<file path="config.mk">
export PLATFORM = asap7
export DESIGN_NAME = booth_divider_seq
export DESIGN_NICKNAME = d
export VERILOG_FILES = /design/src/rtl/booth_divider_seq.sv
export SDC_FILE = /design/constraint.sdc
export NUM_CORES = 1
export LEC_CHECK = 0
export BUFFER_PORTS_ARGS = -buffer_cell BUFx2_ASAP7_75t_R
export CORE_ASPECT_RATIO = 0.75
export CORE_UTILIZATION = 50
export CORNER = BC
export DETAILED_ROUTE_END_ITERATION = 7
export PLACE_DENSITY = 0.82
export SLEW_MARGIN = 15
export SYNTH_ARGS = -nofsm -noshare
export SYNTH_HDL_FRONTEND = slang
export SYNTH_SLANG_ARGS = --single-unit
</file>
<file path="constraint.sdc">
# times in ps, capacitances in fF
create_clock -name clk -period 450 [get_ports clk]
set_input_delay 45 -clock clk [delete_from_list [all_inputs] [get_ports clk]]
set_output_delay 45 -clock clk [all_outputs]
set_load 0.5 [all_outputs]
</file>
<file path="src/rtl/booth_divider_seq.sv">
// Sequential signed restoring divider: 2*D_SIZE-bit dividend / D_SIZE-bit divisor, one quotient bit per clock.
// Optional macro BOOTH_DIV_SATURATE_EN: saturate Quotient on overflow instead of forcing it to zero.
module booth_divider_seq #(
  parameter int D_SIZE = 4
) (
  input  logic                  clk,
  input  logic                  rst_n,
  input  logic                  start,
  input  logic [2*D_SIZE-1:0]   Dividend,
  input  logic [D_SIZE-1:0]     Divisor,
  output logic [D_SIZE-1:0]     Quotient,
  output logic [D_SIZE-1:0]     Remainder,
  output logic                  busy,
  output logic                  done,
  output logic                  overflow,
  output logic                  div_by_zero
);

  localparam int W     = 2 * D_SIZE;
  localparam int CNT_W = $clog2(W);
  localparam logic [CNT_W-1:0] LAST  = CNT_W'(W - 1);
  localparam logic signed [W:0] Q_MAX = (W + 1)'(2 ** (D_SIZE - 1) - 1);
  localparam logic signed [W:0] Q_MIN = -((W + 1)'(2 ** (D_SIZE - 1)));

  typedef enum logic [2:0] {
    IDLE,
    CALC,
    ADJ,
    LOAD,
    DONE
  } state_t;

  state_t state, next_state;

  logic [CNT_W-1:0]  count;
  logic [W-1:0]      quo;
  logic [D_SIZE-1:0] rem;
  logic [D_SIZE-1:0] dvs_mag;
  logic              neg_dvd;
  logic              neg_dvs;
  logic              dvs_zero;

  logic [D_SIZE-1:0] q_res;
  logic [D_SIZE-1:0] r_res;
  logic              ov_res;
  logic              dz_res;

  logic [W-1:0]        dvd_mag_in;
  logic [D_SIZE-1:0]   dvs_mag_in;
  logic [D_SIZE:0]     trial;
  logic [W:0]          q_wide;
  logic signed [W:0]   q_signed;
  logic [D_SIZE-1:0]   r_signed;
  logic                q_fits;
  logic [D_SIZE-1:0]   q_adj;
  logic [D_SIZE-1:0]   r_adj;
  logic                ov_adj;
  logic                dz_adj;

  // State register
  always_ff @(posedge clk or negedge rst_n) begin
    if (!rst_n) state <= IDLE;
    else        state <= next_state;
  end

  // Next-state logic
  always_comb begin
    next_state = state;
    case (state)
      IDLE:    if (start) next_state = CALC;
      CALC:    if (count == LAST) next_state = ADJ;
      ADJ:     next_state = LOAD;
      LOAD:    next_state = DONE;
      DONE:    next_state = IDLE;
      default: next_state = IDLE;
    endcase
  end

  // Control outputs decoded from state
  always_comb begin
    busy = 1'b0;
    done = 1'b0;
    case (state)
      CALC, ADJ, LOAD: busy = 1'b1;
      DONE:            done = 1'b1;
      default:         ;
    endcase
  end

  // Magnitudes are unsigned, so the most negative operand maps to 2^(n-1) without wrapping.
  always_comb begin
    dvd_mag_in = Dividend[W-1]      ? (~Dividend + 1'b1) : Dividend;
    dvs_mag_in = Divisor[D_SIZE-1]  ? (~Divisor + 1'b1)  : Divisor;
    trial      = {rem, quo[W-1]} - {1'b0, dvs_mag};
  end

  always_comb begin
    q_wide   = {1'b0, quo};
    q_signed = (neg_dvd ^ neg_dvs) ? -q_wide : q_wide;
    r_signed = neg_dvd ? -rem : rem;
    q_fits   = (q_signed >= Q_MIN) && (q_signed <= Q_MAX);
  end

  always_comb begin
    q_adj  = q_signed[D_SIZE-1:0];
    r_adj  = r_signed;
    ov_adj = 1'b0;
    dz_adj = 1'b0;
    if (dvs_zero) begin
      q_adj  = '0;
      r_adj  = '0;
      dz_adj = 1'b1;
    end else if (!q_fits) begin
      r_adj  = '0;
      ov_adj = 1'b1;
`ifdef BOOTH_DIV_SATURATE_EN
      q_adj  = (neg_dvd ^ neg_dvs) ? Q_MIN[D_SIZE-1:0] : Q_MAX[D_SIZE-1:0];
`else
      q_adj  = '0;
`endif
    end
  end

  // Datapath; a restore keeps the shifted partial remainder, whose top bit is always 0 then.
  always_ff @(posedge clk or negedge rst_n) begin
    if (!rst_n) begin
      count       <= '0;
      quo         <= '0;
      rem         <= '0;
      dvs_mag     <= '0;
      neg_dvd     <= 1'b0;
      neg_dvs     <= 1'b0;
      dvs_zero    <= 1'b0;
      q_res       <= '0;
      r_res       <= '0;
      ov_res      <= 1'b0;
      dz_res      <= 1'b0;
      Quotient    <= '0;
      Remainder   <= '0;
      overflow    <= 1'b0;
      div_by_zero <= 1'b0;
    end else begin
      case (state)
        IDLE: begin
          if (start) begin
            quo      <= dvd_mag_in;
            rem      <= '0;
            dvs_mag  <= dvs_mag_in;
            neg_dvd  <= Dividend[W-1];
            neg_dvs  <= Divisor[D_SIZE-1];
            dvs_zero <= (Divisor == '0);
            count    <= '0;
          end
        end
        CALC: begin
          quo   <= {quo[W-2:0], ~trial[D_SIZE]};
          rem   <= trial[D_SIZE] ? {rem[D_SIZE-2:0], quo[W-1]} : trial[D_SIZE-1:0];
          count <= count + 1'b1;
        end
        ADJ: begin
          q_res  <= q_adj;
          r_res  <= r_adj;
          ov_res <= ov_adj;
          dz_res <= dz_adj;
        end
        LOAD: begin
          Quotient    <= q_res;
          Remainder   <= r_res;
          overflow    <= ov_res;
          div_by_zero <= dz_res;
        end
        default: ;
      endcase
    end
  end

endmodule

</file>
==> results.yml, run 1 <==
clock_network:
  root_buffer: "BUFx2"
  post-cts-setup-buffer-count: 0
  cts.htree.levels: 2
  clkLatencyLatePin_ps: 41
  postCtsHoldBufs: 0
  cts_tree: "built"
  post_cts_resized: 0
  cts.clk_slew.worst_paths_ps: 30
  cts.sinks: 45
  numCtsBuffers: 5
  clockBufferDepth: 2
placement:
  dp_cells: 353
  post-place-ws_ps: 230.0
  dp.final_hpwl_microns: 438.9
  io_buffers: 26
  gp_congestion: 0.5476
timing:
  fmax_mhz: 4457
  tightestPinTransition_ps: 148.0
  fin_crit_sh_pct: 49.86
  setup_violations: 0
  fin_worst_skew_ps: 4.323
  hold_viol: 0
  rsz0062_at_grt: "false"
  final.setup.tns_ps: 0
  relSlewSlack_pct: 53.74
  drv_slew: 0
  fin_crit_ps: 224.4
  fin_ws_ps: 225.6
grt:
  grt_pass1_wl_microns: 966
  grt_max_degree: 46
  use_m2_pct: 16.16
  overflow: 0
  use_m4_pct: 2.800
  track_usage_pct: 6.647
  grt_pass1_vias: 2142
  grt-busiest-layer: "M2"
  use_m3_pct: 12.30
critical_path:
  rrSetupSlack_ps: 226
  crit_slowest_cell: "DFFASRHQNx1"
  crit_chain: "AND2x2, FAx1, INVx2, FAx1, XNOR2x2, AO21x1, XNOR2x1, OAI21x1"
  arrival_ps: 252
  cpMostUsedCell: "FAx1"
  cp-start-kind: "flip-flop"
  reg2reg_to: "rem[3]"
  cp-startpoint: "quo[7]"
  rr_startpoint: "quo[7]"
  endpoint: "rem[3]"
  worstPathRequired_ps: 478
  reg2regPathDepth: 8
  cp-end-kind: "flip-flop"
  max_stage_delay_ps: 60
  cp_max_fo: 4
  criticalPathCategory: "flip-flop to flip-flop"
synth:
  ys_seq_area_share_pct: 46.08
  synth_compound_area_share_pct: 21.19
  synth_fa_ha_area_share_pct: 1.457
  syn_area_sq_um: 37.02
  postSynthAreaPerCell_sq_um: 0.1542
  postSynthCellCount: 240
  yosys_warnings: 1
  synth_comb_area_leader: "compound AO/OA/AOI/OAI gates"
  synth-xor-area-share_pct: 7.050
  synth_simple_gate_area_share_pct: 17.53
  synth_cell_types: 37
  synth-seq-cells: 45
pwr:
  cellPowerDensity_nw_per_um2: 20420
  p_switching_uw: 343.0
  combPwrFrac_pct: 54.6
  clockPowerShare_pct: 8.4
  p_int_uw: 514.3
  power_leakage_nw: 19.68
  ir_drop_uv: 5176
  switching_share_pct: 40.01
  power.share.sequential_pct: 37.1
die:
  die-area_sq_um: 112.8
  core_area_sq_um: 72.04
  start_util_pct: 51.39
  io_pins: 27
  die_w_microns: 11.94
  rows: 27
  fp.dieH_microns: 9.451
cells_and_area:
  final_layout_size_suffix_gt1_share_pct: 29.32
  finalCoreUtilization_pct: 58.27
  instances_no_fill: 361
  antennaDiodeCount: 0
  nets: 323
  area_growth_syn_to_layout_pct: 13.39
drt:
  num_vias: 2266
  drt_iter0_markers: 53
  dr.pass1.iters: 3
  wl_per_cell_microns: 1.557
  totalWireLength_microns: 562
  drcViolationCount: 0
  antenna_left: 0
  vias_per_cell: 6.277
hold_path:
  hp-class: "input pin to flip-flop"
run:
  drv_cap: 0
outcome:
  status: "finished clean"
[power by group through the flow]
stage	Clock (mW)	Combinational (mW)	Sequential (mW)
6_report	0.0717	0.468	0.318
5_1_grt	0.0761	0.491	0.323
4_1_cts	0.0723	0.471	0.318
3_5_place_dp	0	0.470	0.323
3_3_place_gp	0	0.464	0.321
2_1_floorplan	0	0.438	0.305
[metal layers]
metal  wire [microns]  share of wire, %
M4                 62                11
M6                  0                 0
M7                  0                 0
M5                  7               1.2
M3                265                47
M2                227                40
[state kept, by name (all words and copies together), names as in the netlist, 3 cells and up]
name / cells
r_res: 4
q_res: 4
state: 3
rem: 4
Quotient: 4
count: 3
quo: 8
dvs_mag: 4
Remainder: 4
[cell families (layout without fill, tap and decap cells)]
family	after synthesis	in the layout
AOI/OAI and AO/OA	70	70
xor gates and xnor gates	16	16
adders and majority gates	3	3
buffers and inverters	40	63
DFF	45	45
other	1	45
and+or+nand+nor	65	65
[worst min-delay path by stage]
stage                             end  startpoint  cells past startpoint  slack (ps)
after floorplan           Quotient[0]       rst_n                      0          28
after global placement       r_res[1]    r_res[1]                      1          40
after detailed placement     r_res[2]    r_res[2]                      1          40
after CTS                     neg_dvs  Divisor[3]                      2          21
after global routing          neg_dvs  Divisor[3]                      2          20
final                         neg_dvs  Divisor[3]                      2          21
[layout make-up]
type,count,area (sq um)
clock buffers,6,0.4374
clock inverters,2,0.1750
fillers,414,30.06
inverters,29,1.385
multi-input cells,154,17.48
flip-flops and latches,45,17.06
well taps,54,1.575
tie cells,45,1.968
repair buffers,26,1.895
[worst max-delay path, delay by kind of cell, from the launching register on]
family / cells / cell delay, ps
flip-flops: 1 / 60
XOR/XNOR: 2 / 45
buffers and inverters: 1 / 13
adder cells (fa/ha/maj): 2 / 42
AO/OA/AOI/OAI: 2 / 28
AND/OR/NAND/NOR: 1 / 24
[cell usage in the layout (no fill, tap or decap), types with 5 or more instances in the layout]
cell type,instances
INVx2,5
INVx1,23
DFFASRHQNx1,45
NAND2x1,19
AO21x1,20
TIEHIx1,45
OA21x2,21
OAI21x1,8
BUFx2,32
AND3x1,12
NOR2x1,5
OAI22x1,15
XNOR2x2,11
OR3x1,10
[cells in the mapped netlist, drive strengths merged]
| cell type | number | area [sq um] |
|---|---|---|
| OAI21 | 8 | 0.9331 |
| NOR2 | 5 | 0.4374 |
| AND3 | 13 | 1.254 |
| OR5 | 2 | 0.2333 |
| AND2 | 5 | 0.5540 |
| AO21 | 20 | 1.750 |
| OAI22 | 15 | 2.187 |
| OA22 | 1 | 0.1458 |
| OR2 | 2 | 0.2333 |
| MAJ | 1 | 0.1312 |
| TIEHI | 1 | 0.04374 |
| AOI21 | 2 | 0.2333 |
| XOR2 | 2 | 0.3208 |
| AO221 | 2 | 0.3062 |
| AND4 | 1 | 0.1021 |
| FA | 2 | 0.4082 |
| DFFASRHQN | 45 | 17.06 |
| BUF | 11 | 1.050 |
| NAND2 | 22 | 2.100 |
| AND5 | 1 | 0.2916 |
| OR3 | 11 | 0.9769 |
| OR4 | 3 | 0.3062 |
| AOI22 | 1 | 0.1458 |
| INV | 29 | 1.385 |
| XNOR2 | 14 | 2.289 |
| OA21 | 21 | 2.143 |
[metrics by stage]
step,power (mW),cell area (sq um),hold slack [ps]
2_1_floorplan,0.7432,38.94,28.10
3_3_place_gp,0.7847,41.36,39.84
3_5_place_dp,0.7925,41.36,40.08
4_1_cts,0.8609,41.98,20.59
5_1_grt,0.8899,41.98,19.68
6_report,0.8573,41.98,21.06
No activity file was read; power rests on OpenSTA's default activity.
==> run 2, diff against run 1 <==
Settings changed: ABC_AREA set to 1.
Clock period 450 ps to 210 ps, I/O delays scaled along.
==> run 2 against run 1 <==
Against the previous run: the run now ends with negative hold slack, negative setup slack unresolved; total power increased by 130%; final area increased by 6.4%; worst setup slack got worse by 230 ps; combinational power increased to 2.6 times the previous value; clock skew decreased by 0.24 ps; sequential cell count unchanged; sequential share of layout area decreased by 2.4 points; clock-buffer cell count unchanged; synthesized area increased by 2.0%; clock power increased by 120%; cell count increased by 12%; critical endpoint is now rem[1]; largest cell class unchanged; highest routed layer unchanged.
==> results.yml, run 2 <==
outcome:
  status: "finished, violations left"
  violations: "negative hold slack, negative setup slack"
synth:
  ys.flop_type: "DFFASRHQNx1"
  synth_most_common_cell: "DFFASRHQNx1"
  yosys_warnings: 1
  postSynthAreaPerCell_sq_um: 0.1431
  syn_area_sq_um: 37.78
  synth-seq-cells: 45
  yosys-top-cells-count: "DFFASRHQNx1 (45), INVx1 (41), NAND2x1 (27), NOR2x1 (25), AO21x1 (20)"
  yosys.area.top_type_share_pct: 45.16
  synthTopCellsByArea: "DFFASRHQNx1 (45%), NAND2x1 (6.3%), NOR2x1 (5.8%)"
  postSynthCellCount: 264
  synthArstFlopShare_pct: 100.0
  ys_seq_area_share_pct: 45.16
  synth_cell_types: 29
  post-synth-top-area-cell: "DFFASRHQNx1"
drt:
  vias_per_cell: 5.887
  m2_length_microns: 224
  dr_wl_m3_microns: 274
  route.m4.wl_microns: 64
  dr.pass1.iters: 2
  wl_per_cell_microns: 1.409
  antenna_left: 0
  num_vias: 2390
  drcViolationCount: 0
  drt_iter0_markers: 52
  totalWireLength_microns: 572
cells_and_area:
  instances_no_fill: 406
  largest_reg_flops: 8
  nets: 368
  fillers: 384
  area_growth_syn_to_layout_pct: 18.18
  antennaDiodeCount: 0
  final_cell_mix: "DFFASRHQNx1 (45), TIEHIx1 (45), INVx1 (40)"
  final_layout_size_suffix_gt1_share_pct: 28.98
  top_register: "quo"
  fin_area_sq_um: 44.64
clock_network:
  post_cts_resized: 0
  numCtsBuffers: 5
  root_buffer: "BUFx2"
  cts_tree: "built"
  cts.htree.levels: 2
  cts.sinks: 45
  cts.clk_slew.worst_paths_ps: 33
  clkLatencyLatePin_ps: 41
  clockBufferDepth: 2
critical_path:
  crit_slowest_cell: "DFFASRHQNx1"
  cpMostUsedCell: "OAI21x1"
  reg2reg_to: "rem[1]"
  crit_chain: "INVx2, NOR2x1, FAx1, NOR2x1, INVx1, NAND2x1, OAI21x1, NAND2x2, NAND2x2, OAI21x1, OAI21x1"
  endpoint: "rem[1]"
  worstPathRequired_ps: 238
  cp_max_fo: 4
  cp-startpoint: "quo[7]"
  arrival_ps: 243
  rr_startpoint: "quo[7]"
  reg2regPathDepth: 11
  cp-end-kind: "flip-flop"
  max_stage_delay_ps: 50
  criticalPathCategory: "flip-flop to flip-flop"
  rrSetupSlack_ps: -5
  cp-start-kind: "flip-flop"
die:
  fp.dieH_microns: 9.527
  die-area_sq_um: 114.7
  core_area_sq_um: 72.83
  io_pins: 27
  start_util_pct: 51.87
  die_w_microns: 12.04
  rows: 27
pwr:
  p_switching_uw: 876.1
  cellPowerDensity_nw_per_um2: 45100
  combPwrFrac_pct: 59.7
  ir_drop_uv: 11420
  p_int_mw: 1.137
  switching_share_pct: 43.51
  power.share.sequential_pct: 32.6
  clockPowerShare_pct: 7.7
  power_leakage_nw: 21.10
timing:
  fmax_mhz: 4660
  fin_worst_skew_ps: 4.087
  fin_crit_ps: 214.6
  hold_ws_ps: -0.9272
  relSlewSlack_pct: 54.17
  drv_slew: 0
  hold_viol: 3
  rsz0062_at_grt: "true"
  fin_crit_sh_pct: 102.2
  tightestPinTransition_ps: 146.6
  fin_ws_ps: -4.605
  setup_violations: 5
placement:
  dp_cells: 390
  io_buffers: 26
  dpl-instance-area_sq_um: 43.38
  gp_congestion: 0.5386
  dp.final_hpwl_microns: 452.8
grt:
  overflow: 0
  grt_pass1_vias: 2274
  grt_pass1_wl_microns: 982
  grt_max_degree: 46
  track_usage_pct: 6.547
hold_path:
  hp-class: "input pin to async pin"
run:
  drv_cap: 0
[run 2: worst max-delay path: cells and delay by family, from the launching register on]
kind,cells,cell delay [ps]
buf+inv,2,21
fa+ha+maj,1,27
simple gates,5,66
flops,1,50
compound gates,3,36
[run 2: layout make-up]
cell class	count	area, sq um	share of cell area, %
Clock buffer	6	0.4374	0.9798
Clock inverter	2	0.1750	0.3919
Inverter	49	2.377	5.323
Multi-Input combinational cell	163	17.80	39.88
Sequential cell	45	17.06	38.21
Tap cell	54	1.575	3.527
Tie cell	45	1.968	4.409
Timing Repair Buffer	42	3.251	7.283
[run 2: logic make-up after synthesis]
family	share of synthesized area, %
DFF	45.16
adders and majority gates	1.081
other	0.1158
AOI/OAI and AO/OA	21.34
buffers and inverters	7.603
xor gates and xnor gates	6.793
and+or+nand+nor	17.91
[run 2: worst min-delay path by stage]
stage	startpoint	end	cells after the start
6_report	rst_n	Remainder[2]	1
3_3_place_gp	Divisor[0]	dvs_mag[0]	2
3_5_place_dp	Divisor[0]	dvs_mag[0]	2
4_1_cts	rst_n	Remainder[3]	1
5_1_grt	rst_n	Remainder[3]	1
2_1_floorplan	rst_n	Quotient[0]	0
[run 2: per-layer routing]
metal / global-route usage (%) / part of all wire (%)
M7: 0 / 0
M6: 0 / 0
M5: 1.087 / 1.4
M4: 2.743 / 11
M3: 13.20 / 48
M2: 14.86 / 39
[run 2: timing repair]
action | CTS | global route
setup buffers | 3 | 2
hold buffers | 3 | 0
pin swaps | 5 | 10
setup endpoints to repair | 4 | 4
hold endpoints to repair | 3 | 0
[run 2: power groups by stage]
stage	Clock, mW	Sequential (mW)	Combinational, mW
2_1_floorplan	0	0.657	1.02
3_3_place_gp	0	0.664	1.16
3_5_place_dp	0	0.667	1.17
4_1_cts	0.154	0.656	1.20
5_1_grt	0.163	0.667	1.26
6_report	0.155	0.656	1.20
[run 2: per-stage QoR]
stage                     utilization (%)  hold slack (ps)  TNS, ps  power, mW  setup slack, ps
final                               61.30          -0.9272   -15.87      2.013           -4.605
after global routing                61.30            1.692   -42.57      2.089           -9.887
after CTS                           61.06            2.791   -3.309      2.008           -2.148
after detailed placement            59.56            40.46  -0.5128      1.840          -0.5128
after global placement              59.56            39.83        0      1.821            3.989
after floorplan                         -            4.097   -7.216      1.677           -3.478
==> run 3, diff against run 2 <==
Settings changed: ABC_AREA 1 to unset, TNS_END_PERCENT set to 30.
==> run 3 against run 2 <==
Against the previous run: the run now ends clean; sequential power down 2%; non-clock buffer count unchanged; clock power up 3%; highest routed layer unchanged.
==> results.yml, run 3 (same netlist as run 1, synthesis figures left out) <==
placement:
  dp.final_hpwl_microns: 439.8
  dpl-instance-area_sq_um: 42.30
  io_buffers: 26
  gp_congestion: 0.5683
cells_and_area:
  largest_reg_flops: 8
  final_layout_size_suffix_gt1_share_pct: 32.92
  antennaDiodeCount: 0
  fin_area_sq_um: 43.38
  fillers: 368
  final_cell_mix: "DFFASRHQNx1 (45), TIEHIx1 (45), BUFx2 (37)"
  top_register: "quo"
  nets: 339
  finalCoreUtilization_pct: 60.21
  area_growth_syn_to_layout_pct: 17.17
pwr:
  power_leakage_nw: 20.96
  finalPower_mw: 1.890
  ir_drop_uv: 10800
  cellPowerDensity_nw_per_um2: 43570
clock_network:
  root_buffer: "BUFx2"
  cts_tree: "built"
  cts.sinks: 45
  cts.htree.levels: 2
  clkLatencyLatePin_ps: 41
  numCtsBuffers: 5
  cts.clk_slew.worst_paths_ps: 29
  clockBufferDepth: 2
  post-cts-setup-buffer-count: 0
critical_path:
  criticalPathCategory: "flip-flop to flip-flop"
  cp-end-kind: "flip-flop"
  cp_max_fo: 2
  worstPathRequired_ps: 239
  crit_family: "flip-flops"
  cp_num_cells: 9
  crit_chain: "INVx1, AND2x2, FAx1, INVx2, FAx1, XNOR2x2, AO21x1, XNOR2x1, OAI21x1"
  max_stage_delay_ps: 47
  endpoint: "rem[3]"
  arrival_ps: 238
  crit_slowest_cell: "DFFASRHQNx1"
  rr_startpoint: "dvs_mag[0]"
  reg2regPathDepth: 9
  cp-start-kind: "flip-flop"
  reg2reg_to: "rem[3]"
  rrSetupSlack_ps: 0.8
  cpMostUsedCell: "FAx1"
  cp-startpoint: "dvs_mag[0]"
  crit_buf_inv: 2
timing:
  final.setup.tns_ps: 0
  fin_worst_skew_ps: 4.007
  fin_crit_sh_pct: 99.64
  fmax_mhz: 4779
  drv_slew: 0
  setup_violations: 0
  fin_crit_ps: 209.2
  relSlewSlack_pct: 56.35
  tightestPinTransition_ps: 139.7
  hold_viol: 0
  hold_ws_ps: 2.837
  rsz0062_at_grt: "true"
die:
  start_util_pct: 51.39
  core_area_sq_um: 72.04
  die-area_sq_um: 112.8
  die_w_microns: 11.94
  rows: 27
  fp.dieH_microns: 9.451
  io_pins: 27
hold_path:
  hp-class: "input pin to async pin"
drt:
  wl_per_cell_microns: 1.511
  drcViolationCount: 0
  num_vias: 2351
  dr.pass1.iters: 3
  totalWireLength_microns: 568
  antenna_left: 0
  vias_per_cell: 6.253
  drt_iter0_markers: 67
grt:
  grt_pass1_wl_microns: 971
  grt_pass1_vias: 2171
  overflow: 0
  track_usage_pct: 6.778
  grt_max_degree: 46
run:
  drv_cap: 0
outcome:
  status: "finished clean"
[run 3: worst min-delay path by stage]
stage	slack (ps)	end	start	cells past startpoint
floorplan	4	Quotient[0]	rst_n	0
global placement	40	r_res[2]	r_res[2]	1
detailed placement	40	r_res[2]	r_res[2]	1
CTS	0.4	dvs_mag[3]	Divisor[0]	3
global route	1	quo[7]	Dividend[7]	2
finish	3	Remainder[1]	rst_n	1
[run 3: metal layers]
layer | routed length [microns] | part of all wire, % | vias to the layer above | GRT usage [%]
M6 | 0 | 0 | 0 | 0
M4 | 64 | 11 | 9 | 2.836
M5 | 11 | 1.9 | 0 | 1.922
M3 | 266 | 47 | 104 | 12.89
M7 | 0 | 0 | - | 0
M2 | 226 | 40 | 1317 | 15.67
M1 | - | - | 921 | -
[run 3: worst register-to-register path: cells and delay by family (launching register included)]
| kind | cells | stage delay (ps) |
|---|---|---|
| xor gates and xnor gates | 2 | 45 |
| DFF | 1 | 47 |
| AOI/OAI and AO/OA | 2 | 27 |
| and+or+nand+nor | 1 | 17 |
| buffers and inverters | 2 | 21 |
| adders and majority gates | 2 | 41 |
[run 3: layout make-up]
type / count / area (sq um) / area share, %
clock buffer: 6 / 0.5395 / 1.244
clock inverter: 1 / 0.08748 / 0.2017
inverter: 29 / 1.385 / 3.193
multi-input combinational: 154 / 17.50 / 40.34
sequential: 45 / 17.06 / 39.33
tap: 54 / 1.575 / 3.630
tie: 45 / 1.968 / 4.538
timing repair buffer: 42 / 3.266 / 7.529
[run 3: per-stage QoR]
stage / setup slack, ps / cells
2_1_floorplan: -1.522 / 284
3_3_place_gp: 5.410 / 363
3_5_place_dp: 2.589 / 363
4_1_cts: -1.256 / 375
5_1_grt: -5.860 / 376
6_report: 0.7574 / 376
[run 3: report_power, final]
group / internal [mW] / switching [mW]
clock: 0.0571 / 0.103
combinational: 0.587 / 0.498
sequential: 0.508 / 0.137
[run 3: timing repair]
item	in CTS	in global routing
endpoints found under the hold margin	4	1
hold buffers	5	1
gates resized for setup	1	0
pin swaps	2	3
setup endpoints to repair	3	4
